## config.mk

```make
export PLATFORM = asap7
export DESIGN_NAME = alu_share_arbiter
export DESIGN_NICKNAME = d
export VERILOG_FILES = /design/src/rtl/alu_share_arbiter.sv
export SDC_FILE = /design/constraint.sdc
export NUM_CORES = 1
export LEC_CHECK = 0
export BUFFER_PORTS_ARGS = -buffer_cell BUFx4_ASAP7_75t_R
export CORE_AREA = 0.5 0.5 24.8 25
export CORNER = BC
export CTS_BUF_LIST = BUFx4_ASAP7_75t_R BUFx8_ASAP7_75t_R
export CTS_CLUSTER_SIZE = 24
export DETAILED_ROUTE_END_ITERATION = 16
export DIE_AREA = 0 0 25.3 25.5
export SETUP_SLACK_MARGIN = 20.0
export SYNTH_ARGS = -nofsm -noshare
export SYNTH_HDL_FRONTEND = slang
export SYNTH_SLANG_ARGS = --single-unit
```

## constraint.sdc

```tcl
# times in ps, capacitances in fF
create_clock -name clk -period 300 [get_ports clk]
set_input_delay 75 -clock clk [delete_from_list [all_inputs] [get_ports clk]]
set_output_delay 75 -clock clk [all_outputs]
set_load 0.5 [all_outputs]
```

## src/rtl/alu_share_arbiter.sv

```systemverilog
// -----------------------------------------------------------------------------
// alu_share_arbiter
//   Shares one external combinational ALU between two requesters (port 0: main
//   integer path, port 1: address/branch-target path). Requests use valid/ready
//   with round-robin arbitration. The ALU result is captured into a response
//   register that holds until the consumer accepts it. Back-to-back issue is
//   allowed while the response is being accepted, giving one op per cycle.
//
//   Optional feature macro: ALU_ARB_ILLEGAL_CHK_EN
//     Adds resp_err. An illegal granted control code is still handshaken, but
//     its response is forced to data=0, zero=0, err=1.
//
// Ports
//   clk, rst            clock and synchronous active-high reset
//   reqN_valid/ready    request handshake for requester N (N = 0, 1)
//   reqN_ctrl/rs1/rs2/imm  request payload for requester N
//   alu_ctrl/rs1/rs2/imm   drive to the shared ALU (all-zero when idle)
//   alu_out, alu_zero   result from the shared ALU
//   resp_valid/ready    response handshake
//   resp_id             requester that owns the response
//   resp_data/zero      captured ALU result and zero flag
//   resp_err            (macro only) illegal control code flag
// -----------------------------------------------------------------------------
module alu_share_arbiter #(
  parameter int REG_WIDTH     = 64,
  parameter int ALU_CTRL_BITS = 5
) (
  input  logic                     clk,
  input  logic                     rst,
  input  logic                     req0_valid,
  output logic                     req0_ready,
  input  logic [ALU_CTRL_BITS-1:0] req0_ctrl,
  input  logic [REG_WIDTH-1:0]     req0_rs1,
  input  logic [REG_WIDTH-1:0]     req0_rs2,
  input  logic [REG_WIDTH-1:0]     req0_imm,
  input  logic                     req1_valid,
  output logic                     req1_ready,
  input  logic [ALU_CTRL_BITS-1:0] req1_ctrl,
  input  logic [REG_WIDTH-1:0]     req1_rs1,
  input  logic [REG_WIDTH-1:0]     req1_rs2,
  input  logic [REG_WIDTH-1:0]     req1_imm,
  output logic [ALU_CTRL_BITS-1:0] alu_ctrl,
  output logic [REG_WIDTH-1:0]     alu_rs1,
  output logic [REG_WIDTH-1:0]     alu_rs2,
  output logic [REG_WIDTH-1:0]     alu_imm,
  input  logic [REG_WIDTH-1:0]     alu_out,
  input  logic                     alu_zero,
  output logic                     resp_valid,
  input  logic                     resp_ready,
  output logic                     resp_id,
  output logic [REG_WIDTH-1:0]     resp_data,
`ifdef ALU_ARB_ILLEGAL_CHK_EN
  output logic                     resp_zero,
  output logic                     resp_err
`else
  output logic                     resp_zero
`endif
);

  typedef enum logic {
    IDLE = 1'b0,
    HOLD = 1'b1
  } state_t;

  state_t r_state;
  state_t w_state_next;

  logic                 r_last_grant;
  logic                 r_resp_id;
  logic [REG_WIDTH-1:0] r_resp_data;
  logic                 r_resp_zero;

  // Requests gathered into arrays so the per-port logic is written once.
  logic                     w_req_valid [2];
  logic [ALU_CTRL_BITS-1:0] w_req_ctrl  [2];
  logic [REG_WIDTH-1:0]     w_req_rs1   [2];
  logic [REG_WIDTH-1:0]     w_req_rs2   [2];
  logic [REG_WIDTH-1:0]     w_req_imm   [2];
  logic                     w_ready     [2];

  logic w_can_issue;
  logic w_gnt_valid;
  logic w_gnt_id;
  logic w_issue;

  assign w_req_valid[0] = req0_valid;
  assign w_req_ctrl[0]  = req0_ctrl;
  assign w_req_rs1[0]   = req0_rs1;
  assign w_req_rs2[0]   = req0_rs2;
  assign w_req_imm[0]   = req0_imm;
  assign w_req_valid[1] = req1_valid;
  assign w_req_ctrl[1]  = req1_ctrl;
  assign w_req_rs1[1]   = req1_rs1;
  assign w_req_rs2[1]   = req1_rs2;
  assign w_req_imm[1]   = req1_imm;

  // A slot is free when empty, or when the held response leaves this cycle.
  assign w_can_issue = (r_state == IDLE) | resp_ready;

  // Round-robin: on a tie the port that did not win last time is granted.
  always_comb begin
    w_gnt_valid = 1'b0;
    w_gnt_id    = 1'b0;
    case ({w_req_valid[1], w_req_valid[0]})
      2'b01: begin
        w_gnt_valid = 1'b1;
        w_gnt_id    = 1'b0;
      end
      2'b10: begin
        w_gnt_valid = 1'b1;
        w_gnt_id    = 1'b1;
      end
      2'b11: begin
        w_gnt_valid = 1'b1;
        w_gnt_id    = ~r_last_grant;
      end
      default: begin
        w_gnt_valid = 1'b0;
        w_gnt_id    = 1'b0;
      end
    endcase
  end

  // Reset gates the handshake so nothing is accepted while rst is high.
  assign w_issue = w_can_issue & w_gnt_valid & ~rst;

  genvar gi;
  generate
    for (gi = 0; gi < 2; gi++) begin : g_ready
      assign w_ready[gi] = w_issue & (w_gnt_id == gi[0]);
    end
  endgenerate

  assign req0_ready = w_ready[0];
  assign req1_ready = w_ready[1];

  // Idle ALU inputs are driven to zero so no X reaches the ALU.
  always_comb begin
    alu_ctrl = '0;
    alu_rs1  = '0;
    alu_rs2  = '0;
    alu_imm  = '0;
    if (w_gnt_valid) begin
      alu_ctrl = w_req_ctrl[w_gnt_id];
      alu_rs1  = w_req_rs1[w_gnt_id];
      alu_rs2  = w_req_rs2[w_gnt_id];
      alu_imm  = w_req_imm[w_gnt_id];
    end
  end

  // FSM: state register.
  always_ff @(posedge clk) begin
    if (rst) begin
      r_state <= IDLE;
    end else begin
      r_state <= w_state_next;
    end
  end

  // FSM: next state.
  always_comb begin
    w_state_next = r_state;
    if (w_issue) begin
      w_state_next = HOLD;
    end else if ((r_state == HOLD) && resp_ready) begin
      w_state_next = IDLE;
    end
  end

`ifdef ALU_ARB_ILLEGAL_CHK_EN
  logic r_resp_err;
  logic w_ctrl_legal;
  logic [31:0] w_ctrl_ext;

  // Legal codes: 0-9, 16-24, 30, 31.
  assign w_ctrl_ext   = 32'(alu_ctrl);
  assign w_ctrl_legal = (w_ctrl_ext <= 32'd9) ||
                        ((w_ctrl_ext >= 32'd16) && (w_ctrl_ext <= 32'd24)) ||
                        (w_ctrl_ext == 32'd30) || (w_ctrl_ext == 32'd31);

  always_ff @(posedge clk) begin
    if (rst) begin
      r_last_grant <= 1'b1;
      r_resp_id    <= 1'b0;
      r_resp_data  <= '0;
      r_resp_zero  <= 1'b0;
      r_resp_err   <= 1'b0;
    end else if (w_issue) begin
      r_last_grant <= w_gnt_id;
      r_resp_id    <= w_gnt_id;
      r_resp_data  <= w_ctrl_legal ? alu_out : '0;
      r_resp_zero  <= w_ctrl_legal ? alu_zero : 1'b0;
      r_resp_err   <= ~w_ctrl_legal;
    end
  end

  assign resp_err = r_resp_err;
`else
  always_ff @(posedge clk) begin
    if (rst) begin
      r_last_grant <= 1'b1;
      r_resp_id    <= 1'b0;
      r_resp_data  <= '0;
      r_resp_zero  <= 1'b0;
    end else if (w_issue) begin
      r_last_grant <= w_gnt_id;
      r_resp_id    <= w_gnt_id;
      r_resp_data  <= alu_out;
      r_resp_zero  <= alu_zero;
    end
  end
`endif

  assign resp_valid = (r_state == HOLD);
  assign resp_id    = r_resp_id;
  assign resp_data  = r_resp_data;
  assign resp_zero  = r_resp_zero;

endmodule

```

==> impl_results.md, run 1 <==
- Hpwl dp: ~4200 um
- Classification of the worst setup path: flip-flop to output pin
- 1st-iter DRT viols: between 200 and 250
- Static Leak: around 120 nW
- Worst R2R Path Depth: 4
- First-pass GRT wire length: slightly above 7000 um
- Gpl congestion: approximately 0.67
- Total GRT Usage: 9.31%
- Power per cell area: 9180 nW/um^2
- Slew HR: about two fifths
- Most frequent cells in the layout: BUFx4, AO21x1, OA211x2
- CTS clock-pin slew for the worst setup and hold paths: about 11 ps
- Drc violations: 0
- Clock power frac: approximately 20%
- Sink Count: about 70
- Req. time, crit path: between 200 and 250 ps
- Buffer and inverter count on the worst path: 3
- Delay-heaviest family, CP: buffers and inverters
- CTS tree: built
- Wire per inst: around 3.1 um
- # rows: 90
- Seq pwr share: between 20% and 30%
- Ranking of synthesized cells by area: OA211x2, DFFHQNx1, AO21x1
- Critical Path Sink: alu_rs2[19]
- Cell breakdown of the critical path: INVx4 -> BUFx12f -> OA211x2 -> AO21x1 -> BUFx4
- Root buffer cell: BUFx8
- Cell taking the most area after synthesis: OA211x2
- RSZ-0062 raised after global routing: yes
- Sw frac: between 20 and 30%
- Clk Latency, worst-skew pair: slightly above 40 ps
- Initial core utilization: between 10% and 20%
- Core area: a little under 600 sq um
- Final Skew: roughly 2.3 ps
- Layout Area Growth over Synthesis: 104%
- Pins Over Slew Limit: 0
- Ant diodes: 0
- Synth Net Count: 1249
- Congestion Overflow GR: 0
- Count of cell types in the netlist: 19
- Status: complete, no violations
- Pre-CTS setup slack: -7.14 ps
- Final setup violating endpoints: 0
- Yosys top cell area share: a little over a quarter
- Combinational power share: a little under three fifths
- I/O pin count: 730
- M3 Use GR: between 15 and 20%
- WP data arrival: 213 ps
- Number of global-route vias before repair: roughly 11000
- Post-Syn Area per Cell: roughly 0.11 sq um
- Net switching power: 448 uW
- CTS buffer count: 9
- CTS H-tree depth: 3
- Slowest CP cell: DFFHQNx2
- Final worst setup slack: approximately 12 ps
- CTS Buffer Depth: 2
- Reg2reg start: resp_valid$_SDFFE_PP0P_
- Peak supply drop: between 2 and 3 mV
- Mapped Area: a little under 90 sq um
- Worst flop-to-flop path endpoint: resp_data[28]$_SDFFE_PP0P_
- Drt total wl: 5310 um
- Via count: 12000
- Yosys warns: 1
- Int Power: about 1.2 mW
- CP Launch Type: flip-flop
- Final core utilization: a little under a third
- Hold Crit Class: flip-flop to flip-flop
- Max Fclk: roughly 3500 MHz
- # Max-Cap Violations: 0
- Area of the die: around 650 sq um
- CP Depth: 5
- CP peak stage delay: between 40 and 50 ps
- Most Used Layer, Global Route: M2
- Drt first pass iters: 4
- Start point of the critical path: r_last_grant$_SDFFE_PP1P_
- Die Ht: 25.5 um
- Vias per cell: ~7.1
- M2 Use GR: between 10% and 20%
- Min Tclk post-route: around 290 ps
- Gate Count Post-Synth: a little under 800
- Width of the chip: 25.3 um
- Pin count of the biggest net entering global routing: 67
- Worst-Margin Slew: approximately 190 ps
- Reg2reg setup slack: approximately 100 ps
- Flops & latches, synth: slightly below 70
- Crit share post-route: between 90% and 100%
- PortBufs: around 730
- Share of cells above drive strength 1: between 70 and 80%
- GR Layer Usage M4: around 6.2%
- Max FO, Critical Path: 44
- Commonest non-fill, non-tap cell in the layout: BUFx4
- Crit. End Element: output pin
- Sequential area share after synthesis: a little under a quarter
- # nets final: 1970
- Antenna viol nets, final: 0
- Final hold violations: 0
## flip-flops by register name, summed over array words and instances (netlist names)
signal and count:
r_last_grant 1, resp_data 64, resp_id 1, resp_valid 1
resp_zero 1
## cell type report
class	instances	area (sq um)
clock buffers	13	2.20
inverters	71	3.27
multi-input cells	538	55.8
repair inverters	2	0.146
clock inverters	3	0.233
fillers	2636	410
well taps	180	5.25
flip-flops and latches	68	19.8
repair buffers	816	92.0
## worst min path at each step
stage / from / end / slack, ps / cells past startpoint
6_report: resp_id$_SDFFE_PP0P_ / resp_id$_SDFFE_PP0P_ / 47 / 2
5_1_grt: resp_id$_SDFFE_PP0P_ / resp_id$_SDFFE_PP0P_ / 49 / 2
4_1_cts: resp_id$_SDFFE_PP0P_ / resp_id$_SDFFE_PP0P_ / 47 / 2
3_5_place_dp: resp_id$_SDFFE_PP0P_ / resp_id$_SDFFE_PP0P_ / 46 / 2
3_3_place_gp: resp_id$_SDFFE_PP0P_ / resp_id$_SDFFE_PP0P_ / 46 / 2
2_1_floorplan: resp_id$_SDFFE_PP0P_ / resp_id$_SDFFE_PP0P_ / 45 / 2
## per-layer routing
layer,vias to the layer above,routed length [um]
M1,4352,-
M2,5816,1510
M3,1311,2100
M4,513,866
M5,6,822
M6,2,7
M7,-,0
## cells in the mapped netlist
library cell,number
OAI22x1,1
AOI21x1,65
NOR2x1,2
AO32x1,1
BUFx4f,1
AND2x2,3
INVx2,2
BUFx6f,6
BUFx2,62
OA211x2,197
OA21x2,66
BUFx4,1
DFFHQNx1,68
AO21x1,199
INVx1,68
BUFx3,38
OR2x2,2
OR3x1,2
INVx3,1
## cell families after synthesis
| family | after synthesis | synth area share (%) |
|---|---|---|
| flops | 68 | 22.6 |
| buf+inv | 179 | 13.8 |
| compound gates | 529 | 62.7 |
| simple gates | 9 | 0.898 |
## worst register-to-register path, stage by stage, from the launching register on
cell and delay [ps]:
DFFHQNx1 48, OAI22x1 15, BUFx6f 31, AOI21x1 77, OA21x2 19
## stage by stage
stage | power (mW) | TNS, ps | instance area [sq um] | instances | hold slack (ps)
after floorplan | 0.752 | 0 | 87.7 | 785 | 45.1
after global placement | 1.22 | -101 | 163 | 1626 | 45.9
after detailed placement | 1.22 | -163 | 163 | 1626 | 46.3
after CTS | 1.63 | 0 | 176 | 1682 | 47.3
after global routing | 1.69 | 0 | 179 | 1691 | 49.0
final | 1.64 | 0 | 179 | 1691 | 47.2
## power groups by stage
stage | clock [mW] | combinational [mW] | sequential, mW
after floorplan | 0 | 0.343 | 0.409
after global placement | 0 | 0.813 | 0.411
after detailed placement | 0 | 0.813 | 0.412
after CTS | 0.336 | 0.890 | 0.403
after global routing | 0.344 | 0.939 | 0.405
final | 0.328 | 0.910 | 0.403
## timing repair
action / CTS / global route
setup buffers: 14 / 6
hold buffers: 0 / 0
gates cloned: 26 / 3
setup endpoints to repair: 194 / 175
pin swaps: 36 / 82
gates resized for setup: 140 / 79
Note: power is estimated with default switching activity, not from simulation.
==> inputs of run 2 (changes only) <==
--- a/config.mk
+++ b/config.mk
@@ -5,13 +5,14 @@
 export SDC_FILE = /design/constraint.sdc
 export NUM_CORES = 1
 export LEC_CHECK = 0
+export ABC_AREA = 1
 export BUFFER_PORTS_ARGS = -buffer_cell BUFx4_ASAP7_75t_R
-export CORE_AREA = 0.5 0.5 24.8 25
+export CORE_AREA = 0.5 0.5 24.4 24.6
 export CORNER = BC
 export CTS_BUF_LIST = BUFx4_ASAP7_75t_R BUFx8_ASAP7_75t_R
 export CTS_CLUSTER_SIZE = 24
 export DETAILED_ROUTE_END_ITERATION = 16
-export DIE_AREA = 0 0 25.3 25.5
+export DIE_AREA = 0 0 24.9 25.1
 export SETUP_SLACK_MARGIN = 20.0
 export SYNTH_ARGS = -nofsm -noshare
 export SYNTH_HDL_FRONTEND = slang
==> constraint.sdc (replaced) <==
# times in ps, capacitances in fF
create_clock -name clk -period 310 [get_ports clk]
set_input_delay 77.5 -clock clk [delete_from_list [all_inputs] [get_ports clk]]
set_output_delay 77.5 -clock clk [all_outputs]
set_load 0.5 [all_outputs]
==> run 2 against run 1 <==
Against the previous run: the flow now finishes with violations (slew limit); worst hold slack better by 1.5 ps; total power is 4.5% higher; design area is 22% higher; critical path depth is 3 higher; sequential cell count stayed put; setup slack worse by 6.5 ps; synthesized area is 39% higher; core utilization is 7.7 points higher.
==> impl_results.md, run 2 <==
- Status: complete, but fails checks
- Failing checks: slew limit
- Req. time, crit path: 233 ps (+8 ps)
- Vias per cell: 6.33 (-11%)
- RSZ-0062 raised after global routing: yes
- Pins Over Slew Limit: 8 (+8)
- CTS tree: built
- Commonest register cell after synthesis: DFFHQNx1
- Root buffer cell: BUFx8
- CTS Buffer Depth: 2 (unchanged)
- Final hold violations: 0 (unchanged)
- Via count: 12900 (+7.2%)
- Classification of the worst setup path: primary input to output pin
- I/O pin count: 730 (unchanged)
- Sequential area share after synthesis: 16.2% (-6.4 points)
- Mapped Area: 122 sq um (+39%)
- Commonest non-fill, non-tap cell in the layout: BUFx4
- Width of the chip: 24.9 um (-1.6%)
- Largest register FFs: 64 (unchanged)
- Most frequent cells in the layout: BUFx4, OAI21x1, NAND2x1
- XOR/XNOR share of the synthesized area: 0% (unchanged)
- CP peak stage delay: 23 ps (-25 ps)
- Ant diodes: 0 (unchanged)
- Peak supply drop: 2.86 mV (+14%)
- Power per cell area: 7890 nW/um^2 (-14%)
- Share of cells above drive strength 1: 56.0% (-17 points)
- Layout Area Growth over Synthesis: 77.8%
- Number of global-route vias before repair: 12400 (+7.6%)
- Main combinational cell family by area after synthesis: simple AND/OR/NAND/NOR gates
- Hpwl dp: 4640 um (+11%)
- CTS H-tree depth: 3 (unchanged)
- Hold Crit Class: flip-flop to flip-flop
- Hold_buf cts: 0 (unchanged)
- Slew HR: -0.916% (-43 points)
- Cell breakdown of the critical path: BUFx6f -> BUFx3 -> NOR2x2 -> INVx8 -> BUFx12f -> NAND2x1 -> OAI21x1 -> BUFx4
- # Max-Cap Violations: 0 (unchanged)
- Yosys warns: 1 (unchanged)
- # rows: 89 (-1.1%)
- Compound-Gate Fraction of Synth Area: 31.7% (-31 points)
- Max FO, Critical Path: 26 (-41%)
- Static Leak: 153 nW (+30%)
- Final core utilization: 38.0% (+7.7 points)
- Clk Latency, worst-skew pair: 40 ps (about the same)
- Drc violations: 0 (unchanged)
- # nets final: 2314 (+17%)
- Worst-Margin Slew: 323 ps (+137 ps)
- Adder-cell share of the synthesized area: 0% (unchanged)
- Final setup violating endpoints: 0 (unchanged)
- 1st-iter DRT viols: 136 (-38%)
- PortBufs: 729 (unchanged)
- Final Skew: 2.28 ps (+0.00763 ps)
- Pin count of the biggest net entering global routing: 68 (+1.5%)
- Filler cells: 2763 (+4.8%)
- Wire per inst: 2.70 um (-14%)
- Crit share post-route: 98.2%
- Drt first pass iters: 3 (-1)
- Slowest CP cell: NAND2x1
- Yosys top cell area share: 31.5% (+5.3 points)
- Drt total wl: 5490 um (+3.4%)
- Congestion Overflow GR: 0 (unchanged)
- Cell taking the most area after synthesis: OAI21x1
- Gpl congestion: 0.631 (-5.2%)
- Total negative slack: 0 ps (unchanged)
- Ranking of synthesized cells by area: OAI21x1, NAND2x1, DFFHQNx1
- Count of cell types in the netlist: 15 (-4)
- CTS clock-pin slew for the worst setup and hold paths: 12 ps (about the same)
- Max Fclk: roughly 3300 MHz
- Crit. End Element: output pin
- WP data arrival: 227 ps (+14 ps)
- Post-Syn Area per Cell: 0.111 sq um (-0.45%)
- CP Launch Type: primary input
- Pre-CTS setup slack: 3.60 ps (+10.7 ps)
- Die Ht: 25.1 um (-1.6%)
- Flops & latches, synth: 68 (unchanged)
- Final worst setup slack: 5.65 ps (-6.55 ps)
- Min Tclk post-route: 304 ps
- Async SR Flop Fraction: 0% (unchanged)
- Core area: 572 sq um (-2.9%)
- Total GRT Usage: 10.1% (+0.75 points)
- Gate Count Post-Synth: 1100 (+40%)
- Synth Net Count: 1564 (+25%)
- Initial core utilization: 21.4% (+6.5 points)
- Antenna viol nets, final: 0 (unchanged)
- First-pass GRT wire length: 7670 um (+6.4%)
- CTS buffer count: 9 (unchanged)
- Area share of and/or/nand/nor cells after synthesis: 38.3% (+37 points)
- Area of the die: 625 sq um (-3.1%)
- Sink Count: 68 (unchanged)
- Top cells by count, synth: OAI21x1, NAND2x1, INVx1
- Count leader, synth: OAI21x1
run 2: routing by layer:
metal | routed length [um] | global-route usage, % | vias up
M2 | 1750 | 19.5 | 6398
M6 | 1 | 0 | 0
M4 | 811 | 6.35 | 467
M1 | - | - | 4904
M5 | 523 | 5.55 | 16
M7 | 0 | 0 | -
M3 | 2400 | 18.4 | 1075
run 2: cells by family (layout without fill, tap and decap cells):
group,Yosys count,in the layout
AO/OA/AOI/OAI,333,333
flip-flops,68,68
buffers and inverters,231,985
AND/OR/NAND/NOR,468,468
run 2: critical path: cells and delay by family:
family | cells | cell delay, ps
buffers and inverters | 5 | 72
and+or+nand+nor | 2 | 36
AOI/OAI and AO/OA | 1 | 9
run 2: path summary, 6_finish.rpt:
check / startpoint / end / slack, ps / depth (start not counted)
setup / recovery: req1_valid / alu_imm[9] / 6 / 8
hold / removal: resp_data[33]$_SDFFE_PP0P_ / resp_data[33]$_SDFFE_PP0P_ / 49 / 3
setup reg to reg: resp_valid$_SDFFE_PP0P_ / resp_data[9]$_SDFFE_PP0P_ / 78 / 5
hold reg to reg: resp_data[33]$_SDFFE_PP0P_ / resp_data[33]$_SDFFE_PP0P_ / 49 / 3
run 2: power breakdown:
part / total (mW) / internal, mW / switching, mW
sequential: 0.391 / 0.369 / 0.0216
clock: 0.281 / 0.142 / 0.139
combinational: 1.04 / 0.597 / 0.446
run 2: metrics by stage:
step / power [mW] / std cells / instance area (sq um) / hold slack [ps]
finish: 1.72 / 2032 / 217 / 48.7
global route: 1.77 / 2032 / 217 / 50.0
CTS: 1.65 / 1999 / 205 / 45.0
detailed placement: 1.34 / 1977 / 200 / 45.9
global placement: 1.34 / 1977 / 200 / 45.7
floorplan: 0.825 / 1100 / 122 / 43.2
run 2: timing repair:
action,4_1_cts,5_1_grt
setup endpoints to repair,184,187
setup buffers,1,17
pin swaps,9,41
gates cloned,6,16
gates resized for setup,52,169
run 2: cell type report:
| class | instances | area, sq um | area share, % |
|---|---|---|---|
| Timing Repair Buffer | 833 | 93.6 | 43.1 |
| Tap cell | 178 | 5.19 | 2.39 |
| Clock buffer | 9 | 1.57 | 0.724 |
| Clock inverter | 6 | 0.496 | 0.228 |
| Sequential cell | 68 | 19.8 | 9.12 |
| Multi-Input combinational cell | 801 | 90.6 | 41.7 |
| Inverter | 137 | 6.15 | 2.83 |
==> inputs of run 3 (changes only) <==
--- a/config.mk
+++ b/config.mk
@@ -5,14 +5,14 @@
 export SDC_FILE = /design/constraint.sdc
 export NUM_CORES = 1
 export LEC_CHECK = 0
-export ABC_AREA = 1
+export ABC_AREA = 0
 export BUFFER_PORTS_ARGS = -buffer_cell BUFx4_ASAP7_75t_R
-export CORE_AREA = 0.5 0.5 24.4 24.6
+export CORE_AREA = 0.5 0.5 24.3 24.5
 export CORNER = BC
 export CTS_BUF_LIST = BUFx4_ASAP7_75t_R BUFx8_ASAP7_75t_R
 export CTS_CLUSTER_SIZE = 24
 export DETAILED_ROUTE_END_ITERATION = 16
-export DIE_AREA = 0 0 24.9 25.1
+export DIE_AREA = 0 0 24.8 25
 export SETUP_SLACK_MARGIN = 20.0
 export SYNTH_ARGS = -nofsm -noshare
 export SYNTH_HDL_FRONTEND = slang
==> run 3 against run 2 <==
Against the previous run: the run now ends clean; setup slack improved by 15 ps; non-clock buffer count down 12; core utilization is 6.6 points lower; maximum frequency increased by 5.3%; final cell count is 17% lower; sequential share of layout area up 2.1 points; critical path type unchanged; largest power group unchanged.
==> impl_results.md, run 3 (synthesis results as in run 1) <==
- Root buffer cell: BUFx8
- # rows: 88 (-1.1%)
- Crit share post-route: 93.3% (-4.9 points)
- Hold_buf cts: 0 (unchanged)
- CP peak stage delay: 25 ps (+2 ps)
- Clk Latency, worst-skew pair: 40 ps (about the same)
- Max FO, Critical Path: 17 (-35%)
- Final worst setup slack: 20.9 ps (+15.2 ps)
- Sink Count: 68 (unchanged)
- Largest register FFs: 64 (unchanged)
- Max Fclk: 3460 MHz (+5.3%)
- First-pass GRT wire length: 7170 um (-6.5%)
- Die Ht: 25 um (-0.40%)
- CTS clock-pin slew for the worst setup and hold paths: 12 ps (about the same)
- Req. time, crit path: 233 ps (about the same)
- Share of cells above drive strength 1: 73.2% (+17 points)
- Min Tclk post-route: 289 ps (-15.2 ps)
- CTS H-tree depth: 3 (unchanged)
- Static Leak: 118 nW (-23%)
- Peak supply drop: 3.12 mV (+9.0%)
- Delay-heaviest family, CP: buffers and inverters
- Antenna viol nets, final: 0 (unchanged)
- Status: complete, no violations
- CP Launch Type: primary input
- Final setup violating endpoints: 0 (unchanged)
- Slew HR: 42.0% (+43 points)
- Gpl congestion: 0.701 (+11%)
- Slowest CP cell: OA21x2
- Commonest non-fill, non-tap cell in the layout: BUFx4
- Hold Crit Class: flip-flop to flip-flop
- Final Skew: 2.13 ps (-0.152 ps)
- Classification of the worst setup path: primary input to output pin
- Final core utilization: 31.4% (-6.6 points)
- Filler cells: 2585 (-6.4%)
- Width of the chip: 24.8 um (-0.40%)
- Congestion Overflow GR: 0 (unchanged)
- CTS Buffer Depth: 2 (unchanged)
- Wire per inst: 3.24 um (+20%)
- WP data arrival: 212 ps (-15 ps)
- Cell breakdown of the critical path: BUFx12f -> INVx4 -> OA21x2 -> BUFx12f -> BUFx6f -> BUFx12f -> AO21x1 -> BUFx4
- Initial core utilization: 15.5% (-5.8 points)
- Drt total wl: 5470 um (-0.42%)
- Hpwl dp: 4330 um (-6.6%)
- Power per cell area: 8720 nW/um^2 (+11%)
- CTS buffer count: 9 (unchanged)
- Final hold violations: 0 (unchanged)
- Pre-CTS setup slack: 2.60 ps (-0.998 ps)
- Number of global-route vias before repair: 11100 (-9.9%)
- Drc violations: 0 (unchanged)
- Pin count of the biggest net entering global routing: 66 (-2.9%)
- Pins Over Slew Limit: 0 (-8)
- Area of the die: 620 sq um (-0.80%)
- Layout Area Growth over Synthesis: 102%
- Total negative slack: 0 ps (unchanged)
- Worst-Margin Slew: 186 ps (-137 ps)
- I/O pin count: 730 (unchanged)
- Crit. End Element: output pin
- # nets final: 1973 (-15%)
- Vias per cell: 7.11 (+12%)
- Buffer and inverter count on the worst path: 6 (+1)
- CTS tree: built
- Most frequent cells in the layout: BUFx4, AO21x1, OA211x2
- RSZ-0062 raised after global routing: yes
- Total GRT Usage: 9.71% (-0.35 points)
- # Max-Cap Violations: 0 (unchanged)
- Core area: 565 sq um (-1.3%)
- Drt first pass iters: 4 (+1)
- Ant diodes: 0 (unchanged)
- PortBufs: 729 (unchanged)
- Via count: 12000 (-6.6%)
- Crit path top cell by count: BUFx12f
- 1st-iter DRT viols: 229 (+68%)
[run 3: cell count changes in the layout (fill, tap and decap cells not counted), sizes merged, moves of 2 or more]
cell,delta
NAND2,-398
OAI21,-330
AO21,+199
OA211,+197
NOR2,-68
INV,-67
OA21,+65
AOI21,+63
BUF,-11
AND2,+3
OR2,+2
OR3,+2
[run 3: layout make-up]
type / instances / area (sq um) / share of cell area [%]
clock inverter: 5 / 0.350 / 0.197
timing repair buffer: 821 / 91.5 / 51.5
clock buffer: 10 / 1.68 / 0.945
inverter: 71 / 3.31 / 1.86
tap: 176 / 5.13 / 2.89
multi-input combinational: 538 / 55.8 / 31.4
sequential: 68 / 19.8 / 11.2
[run 3: timing repair]
item	4_1_cts	5_1_grt
gates resized for setup	85	99
endpoints found under the setup margin	193	156
setup buffers	9	9
pin swaps	37	71
gates cloned	20	14
[run 3: worst reg2reg max path, stage by stage (launching register included)]
cell	delay (ps)
DFFHQNx1	48
OAI22x1	14
BUFx6f	30
AOI21x1	61
OA21x2	19
[run 3: layer usage]
metal / vias up / wire length [um] / global-route usage (%)
M1: 4357 / - / -
M2: 5966 / 1700 / 18.3
M3: 1212 / 2210 / 16.7
M4: 464 / 827 / 6.06
M5: 4 / 728 / 7.47
M6: 2 / 3 / 0.0618
M7: - / 0 / 0
[run 3: final timing paths]
path	start	end	cells after the start	slack (ps)
worst min register to register	resp_id$_SDFFE_PP0P_	resp_id$_SDFFE_PP0P_	2	47
worst min-delay path	resp_id$_SDFFE_PP0P_	resp_id$_SDFFE_PP0P_	2	47
worst max-delay path	req0_valid	alu_rs2[43]	8	21
worst max register to register	resp_valid$_SDFFE_PP0P_	resp_data[35]$_SDFFE_PP0P_	4	131
[run 3: per-stage QoR]
step / total power, mW / std cells / hold slack, ps / cell area, sq um
2_1_floorplan: 0.728 / 785 / 45.1 / 87.7
3_3_place_gp: 1.19 / 1622 / 45.8 / 163
3_5_place_dp: 1.19 / 1622 / 46.0 / 163
4_1_cts: 1.51 / 1666 / 46.8 / 172
5_1_grt: 1.59 / 1689 / 48.3 / 178
6_report: 1.55 / 1689 / 46.7 / 178
[run 3: power breakdown]
part | internal (mW) | switching [mW] | total, mW
combinational | 0.607 | 0.276 | 0.883
clock | 0.146 | 0.130 | 0.275
sequential | 0.365 | 0.0240 | 0.389
total | 1.12 | 0.430 | 1.55
